`src/rtl/alu_result_reg.sv`:
```
// alu_result_reg: output register stage for a pair of alu4 slices forming an
// 8-bit ALU. Captures the byte result and the N/V/Z/C status flags on LOAD.
// An optional decimal-adjust step can be enabled with the macro
// ALU_DECIMAL_ADJUST_EN. When the macro is defined, a decimal LOAD takes two
// cycles. The first cycle latches the raw sum and the second applies the BCD
// correction.
//
// Ports:
//   CLK                in   rising-edge clock
//   RST                in   asynchronous active-high reset
//   F_LO, F_HI         in   result nibbles from the low / high slice
//   CO_LO, CO_HI       in   carry out of the low / high slice
//   A7, B7             in   operand sign bits (B7 before inversion)
//   SUB                in   current operation is a subtract
//   DEC                in   decimal mode requested
//   LOAD               in   single-cycle capture strobe
//   ADD                out  registered 8-bit result
//   FLAG_N/V/Z/C       out  registered status flags
//   VALID              out  one-cycle pulse when ADD/flags are updated
//   BUSY               out  high while the decimal adjust is pending
module alu_result_reg #(
    parameter logic [3:0] FLAGS_RST = 4'b0000
) (
    input  logic       CLK,
    input  logic       RST,
    input  logic [3:0] F_LO,
    input  logic [3:0] F_HI,
    input  logic       CO_LO,
    input  logic       CO_HI,
    input  logic       A7,
    input  logic       B7,
    input  logic       SUB,
    input  logic       DEC,
    input  logic       LOAD,
    output logic [7:0] ADD,
    output logic       FLAG_N,
    output logic       FLAG_V,
    output logic       FLAG_Z,
    output logic       FLAG_C,
    output logic       VALID,
    output logic       BUSY
);

    // flags are held as {N,V,Z,C}
    logic [7:0] add_r, add_nxt_s;
    logic [3:0] flags_r, flags_nxt_s;
    logic       valid_r, valid_nxt_s;
    logic [7:0] bin_add_s;
    logic       bin_v_s;

    assign bin_add_s = {F_HI, F_LO};
    // Signed overflow: the operands as seen by the adder have equal signs and
    // the result sign differs from them.
    assign bin_v_s   = (A7 == (B7 ^ SUB)) & (F_HI[3] != A7);

`ifdef ALU_DECIMAL_ADJUST_EN
    typedef enum logic [0:0] {
        ST_IDLE   = 1'b0,
        ST_ADJUST = 1'b1
    } state_t;

    state_t     state_r, state_nxt_s;
    logic [7:0] raw_r, raw_nxt_s;
    logic       co_lo_r, co_lo_nxt_s;
    logic       co_hi_r, co_hi_nxt_s;
    logic       sub_r, sub_nxt_s;
    logic       v_r, v_nxt_s;
    logic [8:0] adj_s;

    // BCD correction after an add. Returns {C, hi, lo}.
    function automatic logic [8:0] bcd_add_adj(input logic [7:0] raw,
                                               input logic co_lo,
                                               input logic co_hi);
        logic [4:0] lo_v;
        logic [4:0] hi_v;
        logic       c_v;
        lo_v = {1'b0, raw[3:0]};
        if (co_lo || (lo_v > 5'd9)) begin
            lo_v = lo_v + 5'd6;
        end else begin
            lo_v = lo_v;
        end
        // The carry produced by the low correction ripples into the high nibble.
        hi_v = {1'b0, raw[7:4]} + {4'b0000, lo_v[4]};
        if (co_hi || (hi_v > 5'd9)) begin
            hi_v = hi_v + 5'd6;
            c_v  = 1'b1;
        end else begin
            c_v  = co_hi;
        end
        return {c_v, hi_v[3:0], lo_v[3:0]};
    endfunction

    // BCD correction after a subtract. A missing carry means a borrow.
    // Returns {C, hi, lo}.
    function automatic logic [8:0] bcd_sub_adj(input logic [7:0] raw,
                                               input logic co_lo,
                                               input logic co_hi);
        logic [3:0] lo_v;
        logic [3:0] hi_v;
        if (co_lo) begin
            lo_v = raw[3:0];
        end else begin
            lo_v = raw[3:0] - 4'd6;
        end
        if (co_hi) begin
            hi_v = raw[7:4];
        end else begin
            hi_v = raw[7:4] - 4'd6;
        end
        return {co_hi, hi_v, lo_v};
    endfunction

    assign adj_s = sub_r ? bcd_sub_adj(raw_r, co_lo_r, co_hi_r)
                         : bcd_add_adj(raw_r, co_lo_r, co_hi_r);

    // Next-state and next-output decode for the capture / adjust FSM
    always_comb begin
        state_nxt_s = state_r;
        add_nxt_s   = add_r;
        flags_nxt_s = flags_r;
        valid_nxt_s = 1'b0;
        raw_nxt_s   = raw_r;
        co_lo_nxt_s = co_lo_r;
        co_hi_nxt_s = co_hi_r;
        sub_nxt_s   = sub_r;
        v_nxt_s     = v_r;
        case (state_r)
            ST_IDLE: begin
                if (LOAD && DEC) begin
                    raw_nxt_s   = bin_add_s;
                    co_lo_nxt_s = CO_LO;
                    co_hi_nxt_s = CO_HI;
                    sub_nxt_s   = SUB;
                    v_nxt_s     = bin_v_s;
                    state_nxt_s = ST_ADJUST;
                end else if (LOAD) begin
                    add_nxt_s   = bin_add_s;
                    flags_nxt_s = {bin_add_s[7], bin_v_s,
                                   (bin_add_s == 8'h00), CO_HI};
                    valid_nxt_s = 1'b1;
                end else begin
                    valid_nxt_s = 1'b0;
                end
            end
            ST_ADJUST: begin
                // A LOAD arriving here is dropped.
                add_nxt_s   = adj_s[7:0];
                flags_nxt_s = {adj_s[7], v_r, (adj_s[7:0] == 8'h00), adj_s[8]};
                valid_nxt_s = 1'b1;
                state_nxt_s = ST_IDLE;
            end
            default: begin
                state_nxt_s = ST_IDLE;
            end
        endcase
    end

    // State and decimal working registers
    always_ff @(posedge CLK or posedge RST) begin
        if (RST) begin
            state_r <= ST_IDLE;
            raw_r   <= 8'h00;
            co_lo_r <= 1'b0;
            co_hi_r <= 1'b0;
            sub_r   <= 1'b0;
            v_r     <= 1'b0;
        end else begin
            state_r <= state_nxt_s;
            raw_r   <= raw_nxt_s;
            co_lo_r <= co_lo_nxt_s;
            co_hi_r <= co_hi_nxt_s;
            sub_r   <= sub_nxt_s;
            v_r     <= v_nxt_s;
        end
    end

    assign BUSY = (state_r == ST_ADJUST);
`else
    // The low-slice carry and the decimal request only matter for decimal adjust.
    logic unused_inputs_s;
    assign unused_inputs_s = CO_LO ^ DEC;

    // Next-output decode for the binary-only capture path
    always_comb begin
        add_nxt_s   = add_r;
        flags_nxt_s = flags_r;
        valid_nxt_s = 1'b0;
        if (LOAD) begin
            add_nxt_s   = bin_add_s;
            flags_nxt_s = {bin_add_s[7], bin_v_s, (bin_add_s == 8'h00), CO_HI};
            valid_nxt_s = 1'b1;
        end else begin
            valid_nxt_s = 1'b0;
        end
    end

    assign BUSY = 1'b0;
`endif

    // Result, flag and valid output registers
    always_ff @(posedge CLK or posedge RST) begin
        if (RST) begin
            add_r   <= 8'h00;
            flags_r <= FLAGS_RST;
            valid_r <= 1'b0;
        end else begin
            add_r   <= add_nxt_s;
            flags_r <= flags_nxt_s;
            valid_r <= valid_nxt_s;
        end
    end

    assign ADD    = add_r;
    assign FLAG_N = flags_r[3];
    assign FLAG_V = flags_r[2];
    assign FLAG_Z = flags_r[1];
    assign FLAG_C = flags_r[0];
    assign VALID  = valid_r;

endmodule

```
`config.mk`:
```
export PLATFORM = ihp-sg13g2
export DESIGN_NAME = alu_result_reg
export DESIGN_NICKNAME = d
export VERILOG_FILES = /design/src/rtl/alu_result_reg.sv
export SDC_FILE = /design/constraint.sdc
export NUM_CORES = 1
export LEC_CHECK = 0
export BUFFER_PORTS_ARGS = -buffer_cell sg13g2_buf_1
export CAP_MARGIN = 20
export CORE_AREA = 18 18 81 84
export DETAILED_ROUTE_END_ITERATION = 8
export DIE_AREA = 0 0 99 102
export HOLD_SLACK_MARGIN = 0.03
export PLACE_DENSITY_LB_ADDON = 0.12
export SYNTH_ARGS = -nofsm -noshare
export SYNTH_HDL_FRONTEND = slang
export SYNTH_SLANG_ARGS = --single-unit
```
`constraint.sdc`:
```
create_clock -name CLK -period 0.8 [get_ports CLK]
set_clock_uncertainty 0.1 [all_clocks]
set_input_delay 0.08 -clock CLK [delete_from_list [all_inputs] [get_ports CLK]]
set_output_delay 0.08 -clock CLK [all_outputs]
set_load 0.02 [all_outputs]
```
# Word-level counts from Yosys, hierarchy flattened
# Cells that the tools add are included.
[totals]
register_bits = 13
word_cells = 9
[classes]
reduce_logical = 1
eq_ne = 2
bitwise_logic = 2
muxes = 1
[op_table]
columns = ["operator", "count"]
rows = [
  ["logical NOT 8 bit", 1],
  ["AND 1 bit", 1],
  ["equality test 1 bit", 1],
  ["two-way mux 1 bit", 1],
  ["!= test 1 bit", 1],
  ["XOR 1 bit", 1],
]

# Longest topological paths before layout
# Gate-level depths: netlist (run 1).
[logic_depth]
word_depth = 3
mapped_depth = 3
depth_no_buf = 3

# Worst setup path after synthesis (run 1)
# OpenSTA, ideal clock, no wires.
[synth_timing]
path_kind = "input to register"
startpoint = "in B7"
endpoint = "reg flags_r[2]"
stages = 3
setup_slack_ps = 185
arrival_ps = 395
path_buffers = 0
t_required_ps = 579
setup_time_ps = 121
cell_sequence = "xnor2_1 -> mux2_1 -> a21oi_2"
[synth_via]
elab_chain_cells = 3
[synth_rtl]
columns = ["element", "line", "source"]
rows = [
  ["from (decl)", "31", "input logic B7,"],
  ["XOR 1 bit", "54", "assign bin_v_s = (A7 == (B7 ^ SUB)) & (F_HI[3] != A7);"],
  ["equality test 1 bit", "54", ""],
  ["AND 1 bit", "54", ""],
  ["to (signal assigned)", "209", "flags_r <= flags_nxt_s;"],
  ["to (decl)", "46", "logic [3:0] flags_r, flags_nxt_s;"],
]
# No other way between the ends.
# A chain may end at the register's enable or synchronous reset.

# Worst setup path after layout (run 1)
[layout_timing]
startpoint = "in F_LO[3]"
endpoint = "reg add_r[3] (netlist: ADD[3])"
[layout_lines]
columns = ["element", "line", "source"]
rows = [
  ["from (decl)", "26", "input logic [3:0] F_LO,"],
  ["to (signal assigned)", "208", "add_r <= add_nxt_s;"],
  ["to (decl)", "45", "logic [7:0] add_r, add_nxt_s;"],
]
# No word-level cell between the ends.

==> summary.txt, run 1 <==
STA
  • Sum Neg Setup Slack: 0 ns
  • Period utilisation layout: between 80% and 90%
  • Relative slew slack: 92.0%
  • Worst slew pin tran: ~0.20 ns
  • Final setup viols: 0
  • Minimum clock period: 0.692 ns
  • Pins over their fanout limit: 0
  • FMAX: 1440 MHz
  • Slew Limit Fails: 0
  • RSZ-0062 raised after global routing: false
  • Crit path setup slack, layout: 0.108 ns
  • Final hold vios: 0

Placement
  • RD Place Congestion: just under 0.5
  • Pre-CTS setup slack: between 0.02 and 0.03 ns
  • Buffers on Ports: 27
  • Placed insts: 65
  • Dpl hpwl: 1560 um

Synth
  • Post-synthesis register bit count: 12
  • Gate Count Post-Synth: 37
  • Syn Nets: 54
  • Post-synthesis sequential area ratio: 64.5%
  • Synthesized cell area: 911 um2
  • Mean Syn Cell Area: 24.6 um2
  • Yosys warns: 1
  • Yosys cell types: 13

Setup path
  • Critical Path, Cell by Cell: buf_1 -> dlygate4sd3_1 -> mux2_1
  • Family with the most delay on the worst path: buffers and inverters
  • Slowest cell on crit path: dlygate4sd3_1
  • RR Endpoint: flags_r[1]$_DFFE_PP0P_
  • Max incr delay on CP: slightly below 0.4 ns
  • Req. time, crit path: approximately 0.75 ns
  • Worst setup SP type: primary input
  • Reg2Reg Setup Slack: ~0.27 ns
  • Arrival time worst endpoint: 0.65 ns
  • Reg2Reg Depth: 2
  • Buf/Inv on CP: 2
  • Reg2reg start: flags_r[1]$_DFFE_PP0P_
  • Crit path capture type: register
  • Max Fanout on Critical Path: 2
  • Critical path type: in -> reg

Power and ir drop
  • Max IR drop VDD: 0.00277 V
  • PD cells: 958 nW/um2
  • Lkg Pwr: about 170 nW

Global routing
  • Total global-route track usage: 2.66%
  • First-pass GRT wire length: about 2700 um
  • Largest net degree at the start of global routing: 8
  • Initial antenna violation count: 0
  • Vias in the first global route: 384
  • Gr ovfl total: 0

Floorplanning
  • Die width: a little under 100 um
  • Die ar.: 10100 um2
  • # Taps: 0
  • Top-level I/O count: 31
  • Core area: 4010 um2
  • Initial Util: 22.7%
  • Die Span Y: 102 um
  • # rows: 17

Clock tree
  • Post-cts resize count: 0
  • Num CTS Buffers: 3
  • Clock buffer depth: 2
  • Later-pin clock latency in the skew report: 0.16 ns
  • Clock transition at the registers of the reported paths: 0.07 ns
  • Clock root cell: buf_2
  • Htree depth: 1
  • TritonCTS clock tree: done
  • Clk sinks: 12

Worst hold path
  • Hold Path Origin: F_HI[1]
  • Hold EP: flags_r[1]$_DFFE_PP0P_
  • Hold Crit Class: in -> reg
  • Hold path depth: 4

Detailed routing
  • Initial drt markers: 27
  • DRT antenna net count: 0
  • WL final: 1840 um
  • DR vias: 357
  • DR WL/cell: roughly 24 um
  • DR pass1 iterations: 3
  • Vias per cell: ~4.6
  • Number of remaining DRC errors: 0

Layout
  • Commonest non-fill, non-tap cell in the layout: buf_1
  • Finished Layout Cells: 77
  • Most frequent cells in the layout: buf_1, dfrbpq_1, mux2_1, dlygate4sd3_1, buf_2
  • Ant. Diodes: 0
  • Layout fillers: about 280
  • Share of layout cells above drive strength 1: 9.09%
  • Area grow syn2layout: 41.2%
  • Nets: 96

Run
  • Max_cap viols: 0

Run status
  • Outcome: complete, no violations
## layout make-up
cell class | instances | area [um2] | share of cell area, %
timing repair buffer | 40 | 377 | 29.3
inverter | 2 | 10.9 | 0.846
tie | 1 | 7.26 | 0.564
multi-input combinational | 19 | 276 | 21.4
sequential | 12 | 588 | 45.7
clock buffer | 3 | 27.2 | 2.12
## metrics by stage
stage	hold slack [ns]	area, um2	total power [mW]	util (%)
after floorplan	0.0122	911	0.970	-
after global placement	0.173	1110	1.03	27.7
after detailed placement	0.173	1110	1.03	27.7
after CTS	0.00342	1240	1.24	30.9
after global routing	0.0397	1290	1.29	32.1
final	0.0200	1290	1.23	32.1
## report_power, final
| part | internal, mW | switching [mW] |
|---|---|---|
| Sequential | 0.850 | 0.0154 |
| Combinational | 0.0916 | 0.0842 |
| Clock | 0.0752 | 0.116 |
| Total | 1.02 | 0.216 |
## how the worst max path moves through the flow
stage | start | to | slack, ns | depth (start not counted)
after floorplan | B7 | flags_r[2]$_DFFE_PP0P_ | 0.18 | 3
after global placement | F_LO[0] | flags_r[1]$_DFFE_PP0P_ | 0.05 | 4
after detailed placement | F_LO[0] | flags_r[1]$_DFFE_PP0P_ | 0.03 | 4
after CTS | flags_r[3]$_DFFE_PP0P_ | ADD[7] | 0.09 | 1
after global routing | flags_r[3]$_DFFE_PP0P_ | ADD[7] | 0.06 | 1
final | F_LO[3] | ADD[3]$_DFFE_PP0P_ | 0.11 | 3
## kinds of logic (layout without fill, tap and decap cells)
group	count (synthesis)	after routing	share of synthesized area, %
xor gates and xnor gates	1	1	1.59
buffers and inverters	5	45	4.38
DFF	12	12	64.5
muxes	10	10	19.9
AOI/OAI and AO/OA	2	2	2.59
other	1	1	0.797
and+or+nand+nor	6	6	6.18
## registers in the layout, summed over array words and instances, names as in the netlist
name     count
ADD          7
VALID        1
flags_r      4
## Yosys cell counts
library cell	number	area, um2
buf_4	1	14.5
mux2_1	10	181
buf_1	2	14.5
nor4_1	2	21.8
o21ai_1	1	9.07
a21oi_2	1	14.5
tielo	1	7.26
inv_1	2	10.9
dfrbpq_1	12	588
nand2b_1	2	18.1
xnor2_1	1	14.5
nand3_1	1	9.07
nor2_1	1	7.26
## worst reg2reg max path: stages, from the launching register on
cell,delay [ns]
dfrbpq_1,0.20
inv_1,0.03
o21ai_1,0.07
## layer usage
layer	part of all wire, %	track usage, %	vias to the layer above	wire length, um
Metal1	-	-	214	-
Metal2	53	6.25	143	973
Metal3	47	4.53	0	871
Metal4	0	0	0	0
Metal5	0	0	-	0
## repair_timing
action | in CTS | in global routing
hold endpoints to repair | 10 | 3
hold buffers | 6 | 3
setup buffers | 0 | 0
(Power assumes the default switching activity.)
==> inputs of run 2 (changes only) <==
--- a/config.mk
+++ b/config.mk
@@ -5,13 +5,16 @@
 export SDC_FILE = /design/constraint.sdc
 export NUM_CORES = 1
 export LEC_CHECK = 0
+export ABC_AREA = 1
 export BUFFER_PORTS_ARGS = -buffer_cell sg13g2_buf_1
 export CAP_MARGIN = 20
 export CORE_AREA = 18 18 81 84
+export CTS_CLUSTER_DIAMETER = 40
 export DETAILED_ROUTE_END_ITERATION = 8
 export DIE_AREA = 0 0 99 102
 export HOLD_SLACK_MARGIN = 0.03
 export PLACE_DENSITY_LB_ADDON = 0.12
+export REMOVE_ABC_BUFFERS = 1
 export SYNTH_ARGS = -nofsm -noshare
 export SYNTH_HDL_FRONTEND = slang
 export SYNTH_SLANG_ARGS = --single-unit
==> run 2 against run 1 <==
Clock power up 5%. Sequential power about the same. Via count up 7.3%. Global-route usage up 0.20 points. Synthesized cell count up 19%. Sequential cell count unchanged. Routed wire length up 1.1%. First-iteration DRC count down 19%. Design area up 3.7%. Maximum frequency down 9.9%. Critical path type unchanged. Critical endpoint is now flags_r[1]$_DFFE_PP0P_. Largest power group unchanged.
==> summary.txt, run 2 <==
Run status
  • Outcome: complete, no violations

Synth
  • Synth top area share: 58.9%
  • Area leader, netlist: dfrbpq_1
  • Gate Count Post-Synth: 44
  • Top cells by area, synth: dfrbpq_1, mux2_2, buf_16
  • Top_reg_cell synth: dfrbpq_1
  • Post-synthesis register bit count: 12
  • Most numerous cell in the Yosys netlist: dfrbpq_1
  • Mux share of post-synthesis cell area: 16.0%
  • Synthesized cell area: 998 um2
  • Area fraction in compound gates after synthesis: less than 1%
  • Simple-gate share of the synthesized area: between 10% and 20%
  • Mean Syn Cell Area: 22.7 um2
  • Commonest cells in the synthesized netlist: dfrbpq_1, mux2_2, nand2_1
  • Yosys warns: 1
  • Largest family of logic cells by synthesized area: multiplexers
  • XOR/XNOR Fraction of Synth Area: 2.91%
  • Yosys cell types: 17
  • Post-synthesis sequential area ratio: slightly below 60%

STA
  • FMAX: ~1300 MHz
  • Worst hold slack: approximately 0.015 ns
  • Final hold vios: 0
  • Sum Neg Setup Slack: 0 ns
  • RSZ-0062 raised after global routing: false
  • Final setup viols: 0
  • Crit path setup slack, layout: 0.0316 ns
  • Period utilisation layout: 96.1%
  • Slew Limit Fails: 0
  • Minimum clock period: between 0.7 and 0.8 ns
  • Worst slew pin tran: 0.179 ns
  • Pins over their fanout limit: 0
  • Relative slew slack: 92.9%

Power and ir drop
  • Psw: 0.232 mW
  • Seq pwr share: 68.8%
  • Gate power share: 15.2%
  • Clock Power Share: 16.0%
  • PD cells: 943 nW/um2
  • Lkg Pwr: 172 nW
  • Net Sw Frac: 18.5%
  • Max IR drop VDD: 0.00490 V
  • P_int: 1.03 mW

Global routing
  • Metal2 usage: 7.33%
  • Initial antenna violation count: 0
  • Metal3 Use GR: under 10%
  • Gr ovfl total: 0
  • Total global-route track usage: 2.86%
  • First-pass GRT wire length: 2980 um
  • Vias in the first global route: 459
  • Grt Metal4 use: 0%
  • Most Used Layer, Global Route: Metal2
  • Largest net degree at the start of global routing: 8

Layout
  • Commonest non-fill, non-tap cell in the layout: buf_1
  • Finished Layout Cells: between 80 and 90
  • Nets: 100
  • Max reg flops: 7
  • Layout fillers: 279
  • Ant. Diodes: 0
  • Area grow syn2layout: 33.6%
  • Most frequent cells in the layout: buf_1, dfrbpq_1, mux2_2, dlygate4sd3_1, nand2_1
  • Share of layout cells above drive strength 1: 19.8%

Setup path
  • Slowest cell on crit path: dlygate4sd3_1
  • Worst setup SP type: primary input
  • Reg2Reg Depth: 1
  • Req. time, crit path: 0.76 ns
  • Crit path capture type: register
  • Max Fanout on Critical Path: 2
  • Max incr delay on CP: about 0.36 ns
  • Arrival time worst endpoint: 0.73 ns
  • Critical path type: in -> reg
  • Critical Path, Cell by Cell: dlygate4sd3_1 -> buf_1 -> nor2_2 -> nand4_1 -> nand2_1
  • Buf/Inv on CP: 2
  • Crit path depth: 5
  • Family with the most delay on the worst path: buffers and inverters

Detailed routing
  • DR WL/cell: around 23 um
  • Vias per cell: 4.73
  • Initial drt markers: 22
  • Number of remaining DRC errors: 0
  • WL final: 1870 um
  • DR vias: 383
  • DRT antenna net count: 0
  • DR pass1 iterations: 2

Clock tree
  • Clock transition at the registers of the reported paths: roughly 0.07 ns
  • Clock buffer depth: 2
  • TritonCTS clock tree: done
  • Num CTS Buffers: 3
  • Htree depth: 1
  • Later-pin clock latency in the skew report: 0.17 ns
  • Clk sinks: 12
  • Clock root cell: buf_2

Worst hold path
  • Hold Crit Class: in -> reg
  • Hold path depth: 4

Placement
  • Dpl hpwl: 1560 um
  • Pre-CTS setup slack: 0.0626 ns
  • RD Place Congestion: roughly 0.48
  • Buffers on Ports: 27
  • Placed insts: 71

Run
  • Max_cap viols: 0

Floorplanning
  • # Taps: 0
  • Die width: 99 um
  • Top-level I/O count: 31
  • # rows: 17
  • Die Span Y: 102 um
  • Core area: 4010 um2
  • Initial Util: 24.9%
  • Die ar.: 10100 um2
[run 2: changes by cell type after synthesis, moves of 2 or more]
| cell | previous run | this run |
|---|---|---|
| mux2_1 | 10 | 0 |
| mux2_2 | 0 | 8 |
| nand2_1 | 0 | 6 |
| nor4_1 | 2 | 0 |
[run 2: timing repair]
item,CTS,global route
setup buffers,0,0
hold buffers,7,1
endpoints found under the setup margin,0,1
endpoints found under the hold margin,8,2
gates resized for setup,0,1
[run 2: path summary, 6_finish.rpt]
| path | start | to | slack (ns) |
|---|---|---|---|
| setup / recovery | F_LO[0] | flags_r[1]$_DFFE_PP0P_ | 0.03 |
| hold / removal | F_HI[0] | flags_r[1]$_DFFE_PP0P_ | 0.01 |
| setup reg to reg | flags_r[3]$_DFFE_PP0P_ | flags_r[3]$_DFFE_PP0P_ | 0.26 |
| hold reg to reg | ADD[0]$_DFFE_PP0P_ | ADD[0]$_DFFE_PP0P_ | 0.20 |
| max in group asynchronous | RST | ADD[4]$_DFFE_PP0P_ | 0.34 |
| min in group asynchronous | RST | flags_r[3]$_DFFE_PP0P_ | 0.14 |
[run 2: metrics by stage]
step	utilization [%]	total power [mW]	cell area (um2)
floorplan	-	0.973	938
global placement	29.6	1.06	1190
detailed placement	29.6	1.06	1190
CTS	33.2	1.27	1330
global route	33.3	1.31	1330
finish	33.3	1.26	1330
[run 2: cell type report]
| type | instances | area (um2) | share of cell area, % |
|---|---|---|---|
| Timing Repair Buffer | 37 | 365 | 27.3 |
| Inverter | 3 | 29.0 | 2.18 |
| Clock buffer | 3 | 27.2 | 2.04 |
| Sequential cell | 12 | 588 | 44.1 |
| Multi-Input combinational cell | 25 | 318 | 23.8 |
| Tie cell | 1 | 7.26 | 0.544 |
[run 2: cells by family (layout without fill, tap and decap cells)]
| group | count (synthesis) | after routing |
|---|---|---|
| multiplexers | 8 | 8 |
| XOR/XNOR | 2 | 2 |
| other | 1 | 1 |
| flip-flops | 12 | 12 |
| AND/OR/NAND/NOR | 14 | 14 |
| buffers and inverters | 6 | 43 |
| AO/OA/AOI/OAI | 1 | 1 |
[run 2: power groups by stage]
stage | Combinational (mW) | Clock (mW) | Sequential [mW]
after global routing | 0.211 | 0.224 | 0.870
after floorplan | 0.0606 | 0 | 0.912
after detailed placement | 0.175 | 0 | 0.881
after CTS | 0.196 | 0.204 | 0.867
after global placement | 0.176 | 0 | 0.880
final | 0.192 | 0.201 | 0.865
[run 2: routing by layer]
metal,vias to the layer above,wire [um]
Metal5,-,0
Metal4,0,0
Metal3,0,856
Metal2,156,1010
Metal1,227,-
==> inputs of run 3 (changes only) <==
--- a/config.mk
+++ b/config.mk
@@ -18,3 +18,4 @@
 export SYNTH_ARGS = -nofsm -noshare
 export SYNTH_HDL_FRONTEND = slang
 export SYNTH_SLANG_ARGS = --single-unit
+export TNS_END_PERCENT = 20
==> constraint.sdc (replaced) <==
create_clock -name CLK -period 0.9 [get_ports CLK]
set_clock_uncertainty 0.1 [all_clocks]
set_input_delay 0.09 -clock CLK [delete_from_list [all_inputs] [get_ports CLK]]
set_output_delay 0.09 -clock CLK [all_outputs]
set_load 0.02 [all_outputs]
==> run 3 against run 2 <==
Via count down 1.3%. Setup slack better by 0.061 ns. Combinational power down 19%. Sequential cell count unchanged. Final cell count down 3.7%. First-iteration DRC count down 55%. Largest cell class unchanged. Largest power group unchanged.
==> summary.txt, run 3 (synthesis gave the netlist of run 2 again) <==
Run status
  • Outcome: complete, no violations

Floorplanning
  • Top-level I/O count: 31
  • Die ar.: 10100 um2
  • Initial Util: 24.9%
  • Die width: 99 um
  • # rows: 17
  • Core area: about 4000 um2
  • Die Span Y: 102 um
  • # Taps: 0

Clock tree
  • Num CTS Buffers: 3
  • Later-pin clock latency in the skew report: 0.16 ns
  • TritonCTS clock tree: done
  • Htree depth: 1
  • Clock transition at the registers of the reported paths: 0.07 ns
  • Clk sinks: 12
  • Clock root cell: buf_2
  • Clock buffer depth: 2

Worst hold path
  • Hold Path Origin: F_HI[1]
  • Hold Crit Class: in -> reg

STA
  • Pins over their fanout limit: 0
  • Minimum clock period: between 0.8 and 0.9 ns
  • FMAX: 1240 MHz
  • Final setup viols: 0
  • RSZ-0062 raised after global routing: false
  • Period utilisation layout: approximately 90%
  • Slew Limit Fails: 0
  • Final hold vios: 0
  • Worst hold slack: roughly 0.034 ns
  • Relative slew slack: about 95%
  • Sum Neg Setup Slack: 0 ns
  • Worst slew pin tran: 0.118 ns

Setup path
  • Critical path type: in -> reg
  • Worst setup SP type: primary input
  • Crit path capture type: register
  • Crit. Startpoint: F_LO[2]
  • Reg2reg start: flags_r[3]$_DFFE_PP0P_
  • Slowest cell on crit path: dlygate4sd3_1
  • Req. time, crit path: around 0.85 ns
  • Critical Path, Cell by Cell: dlygate4sd3_1 -> buf_1 -> nor2_1 -> nand4_1 -> nand2_1
  • Buf/Inv on CP: 2
  • Arrival time worst endpoint: 0.76 ns
  • Max Fanout on Critical Path: 2
  • Max incr delay on CP: 0.36 ns
  • Family with the most delay on the worst path: buffers and inverters

Detailed routing
  • Wl on Metal2: roughly 970 um
  • Vias per cell: around 4.8
  • DR WL/cell: 23.6 um
  • DR pass1 iterations: 2
  • DR vias: 378
  • WL Metal4: 0 um
  • WL final: 1840 um
  • Initial drt markers: 10
  • DRT antenna net count: 0
  • Metal3 WL post-DR: 865 um
  • Number of remaining DRC errors: 0
  • Top layer reached by signal wires: Metal3

Layout
  • Max reg flops: 7
  • Ant. Diodes: 0
  • Share of layout cells above drive strength 1: 19.2%
  • Nets: 97
  • Commonest non-fill, non-tap cell in the layout: buf_1
  • Most frequent cells in the layout: buf_1, dfrbpq_1, mux2_2, nand2_1
  • Area grow syn2layout: 25.6%

Global routing
  • Vias in the first global route: 430
  • Largest net degree at the start of global routing: 7
  • Gr ovfl total: 0
  • Total global-route track usage: 2.56%
  • First-pass GRT wire length: 2720 um
  • Initial antenna violation count: 0

Run
  • Max_cap viols: 0

Power and ir drop
  • Max IR drop VDD: 0.00661 V
  • PD cells: 874 nW/um2
  • Lkg Pwr: 177 nW

Placement
  • Dpl hpwl: 1550 um
  • Buffers on Ports: 27
  • RD Place Congestion: 0.478
[run 3: changes by cell type in the layout (fill, tap and decap cells not counted), sizes merged]
cell,before,now
buf,33,34
dlygate4sd3,7,3
[run 3: worst paths after layout]
path / cells past startpoint / slack, ns / to
worst max register to register: 1 / 0.36 / flags_r[3]$_DFFE_PP0P_
worst min register to register: 2 / 0.20 / flags_r[2]$_DFFE_PP0P_
max in group asynchronous: 3 / 0.44 / ADD[3]$_DFFE_PP0P_
worst max-delay path: 5 / 0.09 / flags_r[1]$_DFFE_PP0P_
min in group asynchronous: 2 / 0.09 / ADD[1]$_DFFE_PP0P_
worst min-delay path: 2 / 0.03 / ADD[5]$_DFFE_PP0P_
[run 3: power breakdown]
group | internal, mW | total (mW) | switching, mW
clock | 0.0668 | 0.171 | 0.104
combinational | 0.0757 | 0.156 | 0.0800
sequential | 0.757 | 0.770 | 0.0130
[run 3: layout make-up]
type,instances,area (um2)
inverter,3,29.0
tie,1,7.26
multi-input combinational,25,314
clock buffer,3,27.2
fill,275,2760
sequential,12,588
timing repair buffer,34,288
[run 3: through the flow]
step / util (%) / area, um2 / std cells / total power, mW / setup WS [ns]
after floorplan: - / 938 / 41 / 0.865 / 0.258
after global placement: 29.4 / 1180 / 72 / 0.934 / 0.142
after detailed placement: 29.4 / 1180 / 72 / 0.934 / 0.147
after CTS: 30.9 / 1240 / 77 / 1.11 / 0.111
after global routing: 31.3 / 1250 / 78 / 1.14 / 0.0826
final: 31.3 / 1250 / 78 / 1.10 / 0.0922
[run 3: metal layers]
layer / vias to the layer above / GRT usage (%)
Metal5: - / 0
Metal4: 0 / 0
Metal3: 0 / 4.12
Metal2: 160 / 6.30
Metal1: 218 / -
[run 3: repair_timing]
item | CTS | global route
setup buffers | 0 | 0
gates resized for setup | 0 | 0
endpoints found under the setup margin | 0 | 0
endpoints found under the hold margin | 2 | 1
hold buffers | 2 | 1
